<file path="src/rtl/gates_pkg.sv">
// Shared constants, state encoding and sizing helper for the popcount gate blocks.
// Latency: n/a (compile-time items only).
// Backpressure: n/a.
package gates_pkg;

   // Operand comparison mode, latched once per frame.
   localparam logic MODE_XNOR = 1'b0;   // count matching bit positions
   localparam logic MODE_XOR  = 1'b1;   // count differing bit positions (Hamming distance)

   typedef enum logic {
      ST_ACC  = 1'b0,   // taking operand beats
      ST_HOLD = 1'b1    // presenting a finished frame result
   } state_t;

   // Smallest r with 2**r >= n; used to size counters and result buses.
   function automatic int clog2(input int n);
      int r;
      r = 0;
      for (int i = 0; i < 31; i++) begin
         if ((1 << i) < n) r = i + 1;
      end
      return r;
   endfunction

endpackage

</file>
<file path="src/rtl/popcount.sv">
// Combinational population count of one operand word.
// Latency: 0 cycles (pure combinational).
// Backpressure: none; the result follows the input in the same cycle.
// Ports: data - word to count; ones - number of set bits in data.
module popcount
   import gates_pkg::*;
#(
   parameter  int WIDTH = 8,
   localparam int OW    = clog2(WIDTH + 1)
) (
   input  logic [WIDTH-1:0] data,
   output logic [OW-1:0]    ones
);

   always_comb begin
      ones = '0;
      for (int i = 0; i < WIDTH; i++) begin
         ones = ones + OW'(data[i]);
      end
   end

endmodule

</file>
<file path="src/rtl/xnor_popcount_acc.sv">
// Accumulates per-beat XNOR match counts or XOR Hamming distances over a frame of BEATS beats.
// Latency: result valid 1 cycle after the last beat is accepted.
// Backpressure: in_ready drops while a result is held; the result stays until out_ready takes it.
// Ports: clk/rst (sync, active-high); in_valid/in_ready/a/b/mode/abort operand side;
//        out_valid/out_ready/count/out_mode result side.
module xnor_popcount_acc
   import gates_pkg::*;
#(
   parameter  int WIDTH = 8,
   parameter  int BEATS = 4,
   localparam int CW    = clog2(WIDTH * BEATS + 1)
) (
   input  logic             clk,
   input  logic             rst,
   input  logic             in_valid,
   output logic             in_ready,
   input  logic [WIDTH-1:0] a,
   input  logic [WIDTH-1:0] b,
   input  logic             mode,
   input  logic             abort,
   output logic             out_valid,
   input  logic             out_ready,
   output logic [CW-1:0]    count,
   output logic             out_mode
);

   localparam int PW = clog2(WIDTH + 1);
   // Beat index needs at least one bit even when BEATS == 1.
   localparam int BW = (BEATS > 1) ? clog2(BEATS) : 1;

   state_t          state_q, state_d;
   logic [BW-1:0]   beat_idx;
   logic [CW-1:0]   acc;
   logic            frame_mode;

   logic            first_beat;
   logic            last_beat;
   logic            eff_mode;
   logic [WIDTH-1:0] beat_vec;
   logic [PW-1:0]   term;
   logic [CW-1:0]   sum;

   assign first_beat = (beat_idx == '0);
   assign last_beat  = (beat_idx == BW'(BEATS - 1));

   // The first beat of a frame uses the live mode input; later beats use the
   // latched copy so mid-frame mode toggles cannot split a frame's semantics.
   assign eff_mode = first_beat ? mode : frame_mode;
   assign beat_vec = (eff_mode == MODE_XOR) ? (a ^ b) : ~(a ^ b);

   popcount #(.WIDTH(WIDTH)) u_popcount (
      .data (beat_vec),
      .ones (term)
   );

   // First beat restarts the sum rather than adding to stale acc contents.
   assign sum = first_beat ? CW'(term) : acc + CW'(term);

   always_ff @(posedge clk) begin
      if (rst) state_q <= ST_ACC;
      else     state_q <= state_d;
   end

   always_comb begin
      state_d   = state_q;
      in_ready  = 1'b0;
      out_valid = 1'b0;
      case (state_q)
         ST_ACC: begin
            in_ready = 1'b1;
            // abort beats any beat offered in the same cycle, final beat included
            if (in_valid && !abort && last_beat) state_d = ST_HOLD;
         end
         ST_HOLD: begin
            out_valid = 1'b1;
            if (out_ready) state_d = ST_ACC;
         end
         default: state_d = ST_ACC;
      endcase
   end

   always_ff @(posedge clk) begin
      if (rst) begin
         acc        <= '0;
         beat_idx   <= '0;
         frame_mode <= MODE_XNOR;
         count      <= '0;
         out_mode   <= MODE_XNOR;
      end else if (state_q == ST_ACC) begin
         if (abort) begin
            acc      <= '0;
            beat_idx <= '0;
         end else if (in_valid) begin
            acc <= sum;
            if (first_beat) frame_mode <= mode;
            if (last_beat) begin
               beat_idx <= '0;
               count    <= sum;
               out_mode <= eff_mode;
            end else begin
               beat_idx <= beat_idx + BW'(1);
            end
         end
      end
   end

endmodule

</file>
<file path="config.mk">
export PLATFORM = ihp-sg13g2
export DESIGN_NAME = xnor_popcount_acc
export DESIGN_NICKNAME = d
export VERILOG_FILES = /design/src/rtl/gates_pkg.sv /design/src/rtl/popcount.sv /design/src/rtl/xnor_popcount_acc.sv
export SDC_FILE = /design/constraint.sdc
export NUM_CORES = 1
export LEC_CHECK = 0
export BUFFER_PORTS_ARGS = -buffer_cell sg13g2_buf_2
export CAP_MARGIN = 20
export CORE_AREA = 22 22 107 110
export CTS_CLUSTER_SIZE = 5
export DETAILED_ROUTE_END_ITERATION = 6
export DIE_AREA = 0 0 129 132
export PLACE_DENSITY_LB_ADDON = 0.08
export SYNTH_ARGS = -nofsm -noshare
export SYNTH_HDL_FRONTEND = slang
export SYNTH_SLANG_ARGS = --single-unit
export TNS_END_PERCENT = 50
</file>
<file path="constraint.sdc">
create_clock -name clk -period 3 [get_ports clk]
set_clock_uncertainty 0.2 [all_clocks]
set_input_delay 0.15 -clock clk [delete_from_list [all_inputs] [get_ports clk]]
set_output_delay 0.15 -clock clk [all_outputs]
set_load 0.005 [all_outputs]
</file>
## After elaboration in Yosys (flattened, before gate mapping)

Cells that the tools add are included.

| storage, ports and cells | value |
|---|---|
| register bits after elaboration | 17 |
| logic and storage cells | 41 |
| output and inout bits | 9 |
| input bits | 22 |

| operators by class | value |
|---|---|
| reduce and logical (&&, ||, !) cells | 8 |
| bitwise operators | 4 |
| mux-type cells | 13 |
| add/subtract/negate cells | 9 |
| eq/ne operators | 1 |

Operators with widths:

| kind | number |
|---|---|
| $add A4 B1 Y4 | 6 |
| $mux W6 | 3 |
| $mux W8 | 1 |
| $not A8 Y8 | 1 |
| $xor A8 B8 Y8 | 1 |
| $add A6 B4 Y6 | 1 |
| $mux W2 | 3 |
| $mux W1 | 5 |
| $reduce_and A4 Y1 | 1 |
| $reduce_and A3 Y1 | 1 |
| $add A1 B1 Y2 | 1 |
| $add A2 B1 Y2 const B | 1 |
| $eq A2 B2 Y1 const B | 1 |
| $logic_and A1 B1 Y1 | 2 |
| $logic_not A2 Y1 | 1 |
| $not A1 Y1 | 2 |
| $pmux W1 S2 | 1 |
| $reduce_and A2 Y1 | 1 |
| $reduce_bool A2 Y1 | 1 |
| $logic_not A1 Y1 | 1 |

## Longest topological paths before layout

Gate-level depths: netlist of the first run.

| depth | value |
|---|---|
| depth after elaboration | 14 |
| gate-level depth with buffers | 13 |
| depth with buffers taken out | 11 |

## Cells and area by module

Synthesis of the first run repeated with hierarchy kept, for this count alone.

| unflattened totals | value |
|---|---|
| cells, all modules | 190 |
| area total of the unflattened synthesis | 2647.0 µm² |

Modules (own cells, without submodules):

| module | times used | seq. area each (µm²) | cells an instance | area an instance (µm²) |
|---|---|---|---|---|
| xnor_popcount_acc | 1 | 832.8 | 151 | 2217.1 |
| popcount | 1 | 0.0 | 39 | 429.9 |

## Least setup slack after synthesis of the first run

No wires, ideal clock.

| timing path | value |
|---|---|
| path type | register -> register |
| start point | register beat_idx[0] |
| end point | register count[3] |
| cell stages (with the launch flop) | 13 |
| path buffers | 1 |
| period minus slack after synthesis | 2.166 ns |
| setup slack | 0.834 ns |
| required time | 2.679 ns |
| data arrival time | 1.846 ns |
| library setup time | 0.121 ns |
| cell sequence | dfrbpq_1 > buf_2 > nor2_2 > mux2_1 > a21o_1 > a21o_1 > a221oi_1 > or4_1 > nand3b_1 > nand2_2 > mux2_1 > or4_1 > nand3_1 |

| on the way | value |
|---|---|
| word-level cells in the longest chain between the ends | 12 |
| elaborated cells between the ends (all ways) | 14 |
| those cells by class | 8 x add/sub; 1 x eq/ne; 3 x mux; 2 x reduce/logical |

Ends and longest elaborated chain:

| item | line | source |
|---|---|---|
| from (decl) | xnor_popcount_acc.sv:32 | `logic [BW-1:0] beat_idx;` |
| from (signal assigned) | xnor_popcount_acc.sv:101 | `beat_idx <= beat_idx + BW'(1);` |
| $logic_not A2 Y1 | xnor_popcount_acc.sv:43 | `assign first_beat = (beat_idx == '0);` |
| $mux W1 | -- |  |
| $mux W8 | xnor_popcount_acc.sv:49 | `assign beat_vec = (eff_mode == MODE_XOR) ? (a ^ b) : ~(a ^ b);` |
| $add A1 B1 Y2 | popcount.sv:18 | `ones = ones + OW'(data[i]);` |
| $add A4 B1 Y4 (6 in a row) | popcount.sv:18 |  |
| $add A6 B4 Y6 | xnor_popcount_acc.sv:57 | `assign sum = first_beat ? CW'(term) : acc + CW'(term);` |
| $mux W6 | xnor_popcount_acc.sv:57 |  |
| to (signal assigned) | xnor_popcount_acc.sv:98 | `count <= sum;` |
| to (decl) | xnor_popcount_acc.sv:23 | `output logic [CW-1:0] count,` |

Several ways; a longest one is shown, not always the timed one.
A chain may end at the register's enable or synchronous reset.

## Worst setup path in the final report of the first run

| timing path | value |
|---|---|
| start point | register beat_idx[0] |
| end point | register acc[4] |

| on the way | value |
|---|---|
| word-level cells in the longest chain between the ends | 14 |

Ends and longest elaborated chain:

| item | line | source |
|---|---|---|
| $logic_not A2 Y1 * | xnor_popcount_acc.sv:43 |  |
| $mux W1 | -- |  |
| $mux W8 | xnor_popcount_acc.sv:49 |  |
| $add A1 B1 Y2 | popcount.sv:18 |  |
| $add A4 B1 Y4 (6 in a row) | popcount.sv:18 |  |
| $add A6 B4 Y6 | xnor_popcount_acc.sv:57 |  |
| $mux W6 * | xnor_popcount_acc.sv:57 |  |
| $mux W6 * | xnor_popcount_acc.sv:93 | `end else if (in_valid) begin` |
| $mux W6 * | xnor_popcount_acc.sv:90 | `if (abort) begin` |
| to (signal assigned) | xnor_popcount_acc.sv:94 | `acc <= sum;` |
| to (decl) | xnor_popcount_acc.sv:33 | `logic [CW-1:0] acc;` |

Every way passes the cells marked *; elsewhere a longest branch is shown, timed or not. The select of a mux whose other input is x is not followed.

==> results by group, run 1 <==
Worst setup path
  – Worst reg2reg path endpoint: acc[4]
  – Worst R2R Setup Slack: between 0.5 and 0.6 ns
  – Max stage delay on crit path: 0.27 ns
  – Startpoint types: flip-flop
  – Max Fanout on Critical Path: 8
  – R2R cell count: 11
  – Buf+Inv Stages, Crit Path: 0
  – CP most frequent cell: a21o_1
  – Cells along the critical path: nor2_2, mux2_1, a21o_1, a21o_1, a221oi_1, a21oi_1, and2_1, a21oi_1, a21o_1, mux2_1, a21o_1
  – Slowest CP cell: mux2_1
  – Arrival @ worst endpoint: about 2.3 ns
  – CP required: 2.88 ns
  – Setup CP Type: reg -> reg
  – RR Startpoint: beat_idx[0]
  – CP top delay family: compound AO/OA/AOI/OAI gates
  – Crit end category: flip-flop

Place
  – RePlAce Congestion: 0.526
  – Placed Cells: between 200 and 300
  – Port Buffers: 30
  – Hpwl dp: 4.59 mm

Yosys
  – Post-synth top flop: dfrbpq_1
  – Synth area leaders: dfrbpq_1 30%, xnor2_1 9.9%, a21oi_1 6.2%
  – Yosys reg bits: 17
  – Distinct cells, synth: 33
  – Synth Area per Inst: 13.6 sq um
  – Synth Cell Area: between 2000 and 3000 sq um
  – Count leader, synth: nand2_1
  – Synth warn: 1
  – Seq/Total Area, Yosys: 30.0%
  – List of most frequent post-synthesis cells: 21 x nand2_1, 19 x a21oi_1, 19 x xnor2_1
  – Mapped Cells: approximately 210
  – Cell taking the most area after synthesis: dfrbpq_1
  – Post-synth top area share: 30.0%

Floorplan
  – Ports: 31
  – Die H: 132 um
  – Die ar.: 17000 sq um
  – Core area: roughly 7300 sq um
  – Tap cells: 0
  – Initial Utilization: 37.8%
  – DIE WIDTH: about 130 um
  – Rows: 23

Hold path
  – Hold Path Origin: abort
  – Hold Path Cell Cnt: 3
  – Hold Crit Class: in -> reg
  – Hold endpoint: beat_idx[1]

Timing
  – Final setup viols: 0
  – Worst Max-Slew Pin Slew: around 0.4 ns
  – Hold_ws: 0.0136 ns
  – Worst rel slew slack: 83.9%
  – TNS Setup: 0 ns
  – Part of the cycle the worst path needs: 81.6%
  – Fmax: 0.409 GHz
  – Slew Limit Fails: 0
  – Max-fanout violation count: 0
  – Hold Fails Final Rpt: 0
  – Period minus WS final: 2.45 ns
  – RSZ-0062 raised after global routing: no

Layout
  – N_diodes: 0
  – Fill count: 474
  – Nets: between 200 and 300
  – Reg area: 833 sq um
  – Multi-input gate area: 1830 sq um
  – Layout Cells excl Fill: 259
  – Synth-to-Final Area Change: 17.0%
  – Share of layout cells above drive strength 1: 15.8%

Global routing
  – Initial antenna violation count: 0
  – Tot GR Track Use: 4.72%
  – Largest net degree at the start of global routing: 9
  – Vias in the first global route: 1573
  – Total gr overflow: 0
  – Global-route wire length before repair: 9.01 mm

Drt
  – Final WL: about 5.6 mm
  – ANT nets after route: 0
  – DRC: 0
  – Post-DR wirelength/cell: 21.6 um
  – Vias per cell: 5.68
  – Via count: around 1500
  – Router iterations before antenna repair: 4
  – Initial DRC Count: 62

Flow run
  – Max-Cap Viols: 0

Clocking
  – CTS tree: done
  – CTS H-tree depth: 2
  – Total clock sinks: 17
  – Clock Latency Late Sink: around 0.19 ns
  – Clk slew on worst S/H paths: roughly 0.040 ns
  – Post-CTS setup buffers: 0
  – Clock buffer depth: 2
  – Root Driver: buf_4
  – CTS buffer count: 5

Power
  – PwrDens: 199 nW/um^2
  – Leak pwr: about 270 nW
  – Peak VDD IR: 1160 uV

Status
  – Status: complete, no violations
-- area by class of cell --
type | count | area share, %
timing repair buffer | 36 | 9.98
sequential | 17 | 25.6
multi-input combinational | 172 | 56.4
clock buffer | 5 | 2.23
inverter | 9 | 1.51
clock inverter | 3 | 0.502
tie | 17 | 3.79
-- registers in the layout, summed over array words and instances (netlist names) --
name,flops
acc,6
count,6
beat_idx,2
frame_mode,1
out_mode,1
state_q,1
-- per-stage QoR --
step	area (sq um)	setup slack, ns	power, mW	util, %
floorplan	2900	0.834	0.479	-
global placement	3150	0.494	0.525	42.9
detailed placement	3150	0.471	0.526	42.9
CTS	3250	0.547	0.651	44.3
global route	3250	0.362	0.684	44.3
finish	3250	0.553	0.646	44.3
-- metal layers --
metal	global-route usage, %	routed length, um
Metal3	7.34	2330
Metal4	0.247	174
Metal5	0	0
Metal2	11.8	3090
-- cell usage in the layout, fill, tap and decap left out, types with 4 or more instances in the layout --
master and count:
nor3_1 7, mux2_1 6, a21oi_1 19, nor2_1 15, buf_2 30, dfrbpq_1 17
nor2b_1 5, inv_1 12, tiehi 17, o21ai_1 17, xnor2_1 19, xor2_1 9
a221oi_1 6, and2_1 4, a21o_1 7, buf_4 5, or4_1 4, nand3_1 11
nand2_1 21, buf_1 5
-- worst max path at each step --
| stage | from | end | slack, ns | depth (start not counted) |
|---|---|---|---|---|
| finish | beat_idx[0] | acc[4] | 0.55 | 11 |
| global route | beat_idx[0] | acc[4] | 0.36 | 11 |
| CTS | beat_idx[0] | acc[4] | 0.55 | 11 |
| detailed placement | a[2] | acc[4] | 0.47 | 12 |
| global placement | a[4] | acc[4] | 0.49 | 12 |
| floorplan | beat_idx[0] | count[3] | 0.83 | 12 |
-- logic make-up (layout without fill, tap and decap cells) --
| logic type | after synthesis | count (layout) | share of synthesized area [%] |
|---|---|---|---|
| compound gates | 53 | 53 | 19.8 |
| xor+xnor | 28 | 28 | 14.6 |
| simple gates | 85 | 85 | 27.7 |
| mux | 6 | 6 | 3.92 |
| buf+inv | 15 | 53 | 3.79 |
| other cells | 1 | 17 | 0.261 |
| flops | 17 | 17 | 30.0 |
-- worst register-to-register path: cells and delay by family, from the launching register on --
family | cells | stage delay [ns]
flops | 1 | 0.24
simple gates | 2 | 0.34
mux | 2 | 0.44
compound gates | 7 | 1.13
-- repair_timing --
item | CTS | global route
setup endpoints to repair | 0 | 0
resized for setup | 0 | 0
hold buffers | 1 | 0
endpoints found under the hold margin | 1 | 0
-- where the power goes --
group          internal (mW)  switching, mW
Sequential             0.315        0.00596
Combinational         0.0780          0.124
Clock                 0.0642         0.0591
Total                  0.457          0.189
Note: power is estimated with default switching activity, not from simulation.
==> run 2, diff against run 1 <==
--- a/config.mk
+++ b/config.mk
@@ -5,12 +5,13 @@
 export SDC_FILE = /design/constraint.sdc
 export NUM_CORES = 1
 export LEC_CHECK = 0
+export ABC_AREA = 1
 export BUFFER_PORTS_ARGS = -buffer_cell sg13g2_buf_2
 export CAP_MARGIN = 20
-export CORE_AREA = 22 22 107 110
+export CORE_AREA = 22 22 101 104
 export CTS_CLUSTER_SIZE = 5
 export DETAILED_ROUTE_END_ITERATION = 6
-export DIE_AREA = 0 0 129 132
+export DIE_AREA = 0 0 123 126
 export PLACE_DENSITY_LB_ADDON = 0.08
 export SYNTH_ARGS = -nofsm -noshare
 export SYNTH_HDL_FRONTEND = slang
==> constraint.sdc (replaced) <==
create_clock -name clk -period 2.09 [get_ports clk]
set_clock_uncertainty 0.2 [all_clocks]
set_input_delay 0.1045 -clock clk [delete_from_list [all_inputs] [get_ports clk]]
set_output_delay 0.1045 -clock clk [all_outputs]
set_load 0.005 [all_outputs]
==> run 2 against run 1 <==
Compared with the run above:
- first-iteration DRC count fell by 29%
- clock power rose by 40%
- die area is 9.0% lower
- area after synthesis fell by 14%
- sequential share of layout area decreased by 0.67 points
- the flow now finishes with violations (setup timing)
- fmax up 2.0%
- largest cell class unchanged
==> results by group, run 2 <==
Timing
  – Final setup viols: 10
  – TNS Setup: -2.68 ns
  – Hold Fails Final Rpt: 0
  – RSZ-0062 raised after global routing: yes
  – Fmax: about 0.42 GHz
  – Period minus WS final: 2.40 ns
  – Max-fanout violation count: 0
  – Worst Max-Slew Pin Slew: 0.196 ns
  – Part of the cycle the worst path needs: 115%
  – Worst rel slew slack: 92.2%
  – Fin worst setup slack: -0.309 ns
  – Slew Limit Fails: 0

Flow run
  – Max-Cap Viols: 0

Global routing
  – Largest net degree at the start of global routing: 9
  – Total gr overflow: 0
  – Tot GR Track Use: 4.55%
  – Global-route wire length before repair: 8.30 mm
  – Vias in the first global route: between 1000 and 1500
  – Initial antenna violation count: 0

Drt
  – Final WL: 4.86 mm
  – Post-DR wirelength/cell: 16.6 um
  – Router iterations before antenna repair: 4
  – ANT nets after route: 0
  – Initial DRC Count: 44
  – DRC: 0
  – Vias per cell: 4.80
  – Via count: 1402

Power
  – Total power: 1.21 mW
  – PwrDens: 361 nW/um^2
  – Switch Pwr: about 0.37 mW
  – Switching Share: 31.0%
  – Comb power frac: 47.3%
  – Internal power: 0.835 mW
  – Peak VDD IR: 1650 uV
  – Reg power frac: 38.4%
  – Leak pwr: slightly below 200 nW
  – Clk pwr share: between 10 and 15%

Layout
  – Layout Utilization: 53.7%
  – Top Registers: acc: 6 flops, count: 6 flops, beat_idx: 2 flops
  – Share of layout cells above drive strength 1: 22.3%
  – Commonest non-fill, non-tap cell in the layout: buf_1
  – Layout Cells excl Fill: just under 300
  – Fill count: ~400
  – Nets: 313
  – Synth-to-Final Area Change: 40.4%
  – N_diodes: 0
  – Commonest non-fill, non-tap cells in the layout: 47 x buf_1, 32 x buf_2, 24 x inv_1, 24 x nand2_1, 23 x nand3_1

Yosys
  – Post-synth top area share: 34.9%
  – Synth area leaders: dfrbpq_1 35%, nand3_1 8.7%, xor2_1 8.5%
  – Post-synth top flop: dfrbpq_1
  – Mapped Cells: approximately 190
  – Synth warn: 1
  – Yosys reg bits: 17
  – List of most frequent post-synthesis cells: 27 x nand2_1, 23 x inv_1, 23 x nand3_1
  – Distinct cells, synth: 22
  – Seq/Total Area, Yosys: 34.9%
  – Count leader, synth: nand2_1
  – Cell taking the most area after synthesis: dfrbpq_1
  – Synth Area per Inst: 12.8 sq um
  – Synth Cell Area: 2390 sq um

Worst setup path
  – Max stage delay on crit path: 0.21 ns
  – Crit end category: flip-flop
  – Cells along the critical path: nor2_2, nor2b_1, nor2_2, xor2_1, buf_1, nand3_1, nand3_1, nand3_1, and2_2, xnor2_1, xnor2_1, nor2_2, a21oi_2, o21ai_1, nand2_1, nand2_2, nand3_1, nand2_1, nand3_1, a21oi_1
  – Startpoint types: flip-flop
  – Setup CP Type: reg -> reg
  – Arrival @ worst endpoint: 2.26 ns
  – CP most frequent cell: nand3_1
  – CP required: 1.95 ns
  – Max Fanout on Critical Path: 4
  – CP top delay family: simple AND/OR/NAND/NOR gates
  – Slowest CP cell: dfrbpq_2
  – Buf+Inv Stages, Crit Path: 1

Clocking
  – Root Driver: buf_4
  – CTS H-tree depth: 2
  – Clock Latency Late Sink: 0.18 ns
  – Total clock sinks: 17
  – CTS buffer count: 5
  – Clock buffer depth: 2
  – Clk slew on worst S/H paths: 0.04 ns
  – CTS tree: done

Place
  – Placed Cells: ~270
  – Pre-CTS setup slack: -0.274 ns
  – Hpwl dp: 3.94 mm
  – RePlAce Congestion: 0.507
  – Port Buffers: 30

Status
  – Status: finished with violations
  – Failing checks: setup timing

Floorplan
  – Tap cells: 0
  – Die ar.: 15500 sq um
  – Ports: 31
  – Die H: between 100 and 150 um
  – Rows: 21
  – DIE WIDTH: 123 um
  – Initial Utilization: between 30% and 40%
  – Core area: around 6200 sq um

Hold path
  – Hold Crit Class: in -> reg
run 2: changes by cell type after synthesis, moves of 4 or more:
cell,delta
xnor2_1,-9
inv_1,+14
mux2_1,-6
nand2_1,+6
a221oi_1,-5
a21o_1,-5
or4_1,-4
nor3_1,-6
nand3_1,+12
nor2_1,-4
xor2_1,+5
run 2: per-stage QoR:
step	hold WS [ns]	area [sq um]
2_1_floorplan	0.0443	2520
3_3_place_gp	0.0792	3050
3_5_place_dp	0.0818	3050
4_1_cts	0.0321	3310
5_1_grt	0.0637	3350
6_report	0.0424	3350
run 2: metal layers:
| layer | track usage [%] | routed length (um) | up-vias |
|---|---|---|---|
| Metal1 | - | - | 811 |
| Metal2 | 12.0 | 2790 | 571 |
| Metal3 | 6.93 | 2020 | 20 |
| Metal4 | 0 | 50 | 0 |
| Metal5 | 0 | 0 | - |
run 2: layout make-up:
type	count	area (sq um)	share of cell area (%)
Multi-Input combinational cell	143	1460	43.6
Sequential cell	17	836	24.9
Timing Repair Buffer	84	713	21.3
Inverter	23	129	3.84
Tie cell	17	123	3.68
Clock buffer	5	72.6	2.16
Clock inverter	3	16.3	0.487
run 2: power by group through the flow:
stage	clock network, mW	logic (mW)	registers (mW)
final	0.173	0.573	0.464
after global routing	0.193	0.640	0.465
after CTS	0.182	0.542	0.464
after detailed placement	0	0.471	0.470
after global placement	0	0.456	0.469
after floorplan	0	0.323	0.467
run 2: kinds of logic after synthesis:
group           Yosys count  share of synthesized area, %
xor+xnor                 24                          14.6
buf+inv                  25                          5.85
simple gates             83                          29.5
flops                    17                          34.9
other cells               1                         0.304
compound gates           36                          14.9
run 2: worst register-to-register path, stage delays in order (launching register included):
cell and delay, ns:
dfrbpq_2 0.21, nor2_2 0.08, nor2b_1 0.05, nor2_2 0.09
xor2_1 0.18, buf_1 0.10, nand3_1 0.11, nand3_1 0.08
nand3_1 0.08, and2_2 0.10, xnor2_1 0.17, xnor2_1 0.15
nor2_2 0.10, a21oi_2 0.05, o21ai_1 0.12, nand2_1 0.08
nand2_2 0.06, nand3_1 0.07, nand2_1 0.06, nand3_1 0.07
a21oi_1 0.09
run 2: worst paths after layout:
kind | from | end | slack, ns | cells past startpoint
setup / recovery | beat_idx[1] | acc[5] | -0.31 | 20
hold / removal | in_valid | beat_idx[0] | 0.04 | 5
setup reg to reg | beat_idx[1] | acc[5] | -0.31 | 20
hold reg to reg | out_mode | out_mode | 0.09 | 2
run 2: timing repair:
action / in CTS / in global routing
endpoints found under the hold margin: 5 / 0
hold buffers: 5 / 0
gates resized for setup: 2 / 11
pin swaps: 7 / 15
setup endpoints to repair: 10 / 12
setup buffers: 12 / 1
==> run 3, diff against run 2 <==
--- a/config.mk
+++ b/config.mk
@@ -8,10 +8,14 @@
 export ABC_AREA = 1
 export BUFFER_PORTS_ARGS = -buffer_cell sg13g2_buf_2
 export CAP_MARGIN = 20
-export CORE_AREA = 22 22 101 104
+export CELL_PAD_IN_SITES_DETAIL_PLACEMENT = 0
+export CELL_PAD_IN_SITES_GLOBAL_PLACEMENT = 1
+export CORE_AREA = 22 22 103 106
 export CTS_CLUSTER_SIZE = 5
 export DETAILED_ROUTE_END_ITERATION = 6
-export DIE_AREA = 0 0 123 126
+export DIE_AREA = 0 0 125 128
+export HOLD_SLACK_MARGIN = 0.15
+export MAX_ROUTING_LAYER = Metal4
 export PLACE_DENSITY_LB_ADDON = 0.08
 export SYNTH_ARGS = -nofsm -noshare
 export SYNTH_HDL_FRONTEND = slang
==> run 3 against run 2 <==
Compared with the run above:
- the flow still finishes with violations (setup timing)
- via count grew 7.3%
- sequential share of layout area shrank 2.0 points
- highest routed layer unchanged
- first-iteration DRC count grew 2.3%
- register-to-register slack lost 0.02 ns
- worst setup slack lost 0.017 ns
- fmax shrank 0.70%
- worst hold slack gained 0.11 ns
- cell count grew 9.9%
- non-clock buffer count grew 29
- global-route usage grew 2.6 points
==> results by group, run 3 (synthesized netlist as in run 2, its figures left out) <==
Layout
  – Nets: between 300 and 400
  – Synth-to-Final Area Change: 52.9%
  – Layout Utilization: around 54%
  – Top Registers: acc: 6 flops, count: 6 flops, beat_idx: 2 flops
  – Share of layout cells above drive strength 1: 18.4%
  – Design area: approximately 3700 sq um
  – Fill count: about 420
  – N_diodes: 0
  – Multi-input gate area: 1450 sq um
  – Commonest non-fill, non-tap cell in the layout: buf_1
  – Layout Cells excl Fill: ~320
  – Reg area: 836 sq um
  – Commonest non-fill, non-tap cells in the layout: 65 x buf_1, 31 x buf_2, 26 x inv_1

Floorplan
  – Die H: 128 um
  – Die ar.: 16000 sq um
  – DIE WIDTH: 125 um
  – Ports: 31
  – Initial Utilization: 35.6%
  – Core area: ~6700 sq um
  – Tap cells: 0
  – Rows: 22

Place
  – Hpwl dp: approximately 4.1 mm
  – RePlAce Congestion: 0.635
  – Placed cell area: roughly 3000 sq um
  – Placed Cells: 265
  – Port Buffers: 30
  – Pre-CTS setup slack: -0.259 ns

Clocking
  – CTS buffer count: 5
  – Clock Latency Late Sink: between 0.15 and 0.2 ns
  – CTS tree: done
  – Root Driver: buf_4
  – Clock buffer depth: 2
  – Total clock sinks: 17
  – CTS H-tree depth: 2
  – Clk slew on worst S/H paths: 0.05 ns

Power
  – Reg power frac: 39.1%
  – Switching Share: a little under a third
  – Total power: 1.18 mW
  – Peak VDD IR: around 1800 uV
  – PwrDens: 324 nW/um^2
  – Internal power: 0.827 mW
  – Clk pwr share: 15.0%
  – Leak pwr: 207 nW
  – Comb power frac: 45.9%
  – Switch Pwr: 0.356 mW

Worst setup path
  – Max stage delay on crit path: 0.21 ns
  – CP required: 1.94 ns
  – Slowest CP cell: dfrbpq_2
  – Arrival @ worst endpoint: 2.27 ns
  – Buf+Inv Stages, Crit Path: 2
  – Startpoint types: flip-flop
  – CP top delay family: simple AND/OR/NAND/NOR gates
  – Max Fanout on Critical Path: 5
  – Crit end category: flip-flop
  – Cells along the critical path: nor2_2, buf_1, nand2_1, nand3_1, nand2_1, nand2_2, nand3_1, nand3_1, nand3_1, nand3_1, buf_1, nand2_1, xor2_1, nor2b_2, a21oi_2, o21ai_1, nand2_1, nand2_2, nand3_1, nand2_2, nand3_1, a21oi_1
  – Setup CP Type: reg -> reg
  – CP most frequent cell: nand3_1

Drt
  – ANT nets after route: 0
  – Vias per cell: 4.69
  – Final WL: 5.56 mm
  – Initial DRC Count: 45
  – Post-DR wirelength/cell: 17.3 um
  – DRC: 0
  – Via count: 1504
  – Router iterations before antenna repair: 4

Global routing
  – Global-route wire length before repair: 9.22 mm
  – Vias in the first global route: approximately 1600
  – Tot GR Track Use: 7.18%
  – Largest net degree at the start of global routing: 9
  – Initial antenna violation count: 0
  – Total gr overflow: 0

Timing
  – Period minus WS final: 2.42 ns
  – Max-fanout violation count: 0
  – Worst Max-Slew Pin Slew: ~0.21 ns
  – Hold_ws: 0.153 ns
  – Final setup viols: 10
  – TNS Setup: -2.60 ns
  – Fin worst setup slack: -0.326 ns
  – Part of the cycle the worst path needs: 116%
  – RSZ-0062 raised after global routing: yes
  – Hold Fails Final Rpt: 0
  – Worst rel slew slack: 91.6%
  – Fmax: roughly 0.41 GHz
  – Slew Limit Fails: 0

Status
  – Status: finished with violations
  – Failing checks: setup timing

Hold path
  – Hold Crit Class: reg -> reg

Flow run
  – Max-Cap Viols: 0
run 3: cell count changes in the layout (fill, tap and decap cells not counted), moves of 2 or more:
cell / delta
a21oi_1: +2
a21oi_2: -2
buf_1: +18
dlygate4sd3_1: +12
inv_1: +2
inv_2: -2
nor2_1: +2
nor2_2: -2
run 3: final cells by class:
class / count / area share, %
Tie cell: 17 / 3.38
Timing Repair Buffer: 113 / 28.2
Sequential cell: 17 / 22.9
Clock inverter: 3 / 0.447
Multi-Input combinational cell: 143 / 39.7
Inverter: 23 / 3.43
Clock buffer: 5 / 1.99
run 3: power groups by stage:
stage	registers [mW]	clock network (mW)	logic (mW)
2_1_floorplan	0.467	0	0.323
6_report	0.463	0.177	0.543
5_1_grt	0.464	0.195	0.621
4_1_cts	0.463	0.184	0.527
3_3_place_gp	0.469	0	0.448
3_5_place_dp	0.469	0	0.456
run 3: routing by layer:
metal	up-vias	wire, um	part of all wire (%)	GRT usage, %
Metal3	21	2130	38	7.01
Metal5	-	0	0	-
Metal2	617	3300	59	14.6
Metal1	866	-	-	-
Metal4	0	120	2.2	0
run 3: worst min-delay path: cells and delay by family, from the launching register on:
kind           cells  cell delay [ns]
flip-flops         1             0.19
AO/OA/AOI/OAI      2             0.14
run 3: worst paths after layout:
| kind | startpoint | to | slack [ns] | cells past startpoint |
|---|---|---|---|---|
| worst min-delay path | count[0] | count[0] | 0.15 | 2 |
| worst max-delay path | beat_idx[0] | acc[5] | -0.33 | 22 |
| worst min register to register | count[0] | count[0] | 0.15 | 2 |
| worst max register to register | beat_idx[0] | acc[5] | -0.33 | 22 |
run 3: repair_timing:
item,4_1_cts,5_1_grt
setup buffers,29,5
endpoints found under the hold margin,17,0
endpoints found under the setup margin,10,12
hold buffers,17,0
gates resized for setup,3,4
gates cloned,0,0
pin swaps,3,8
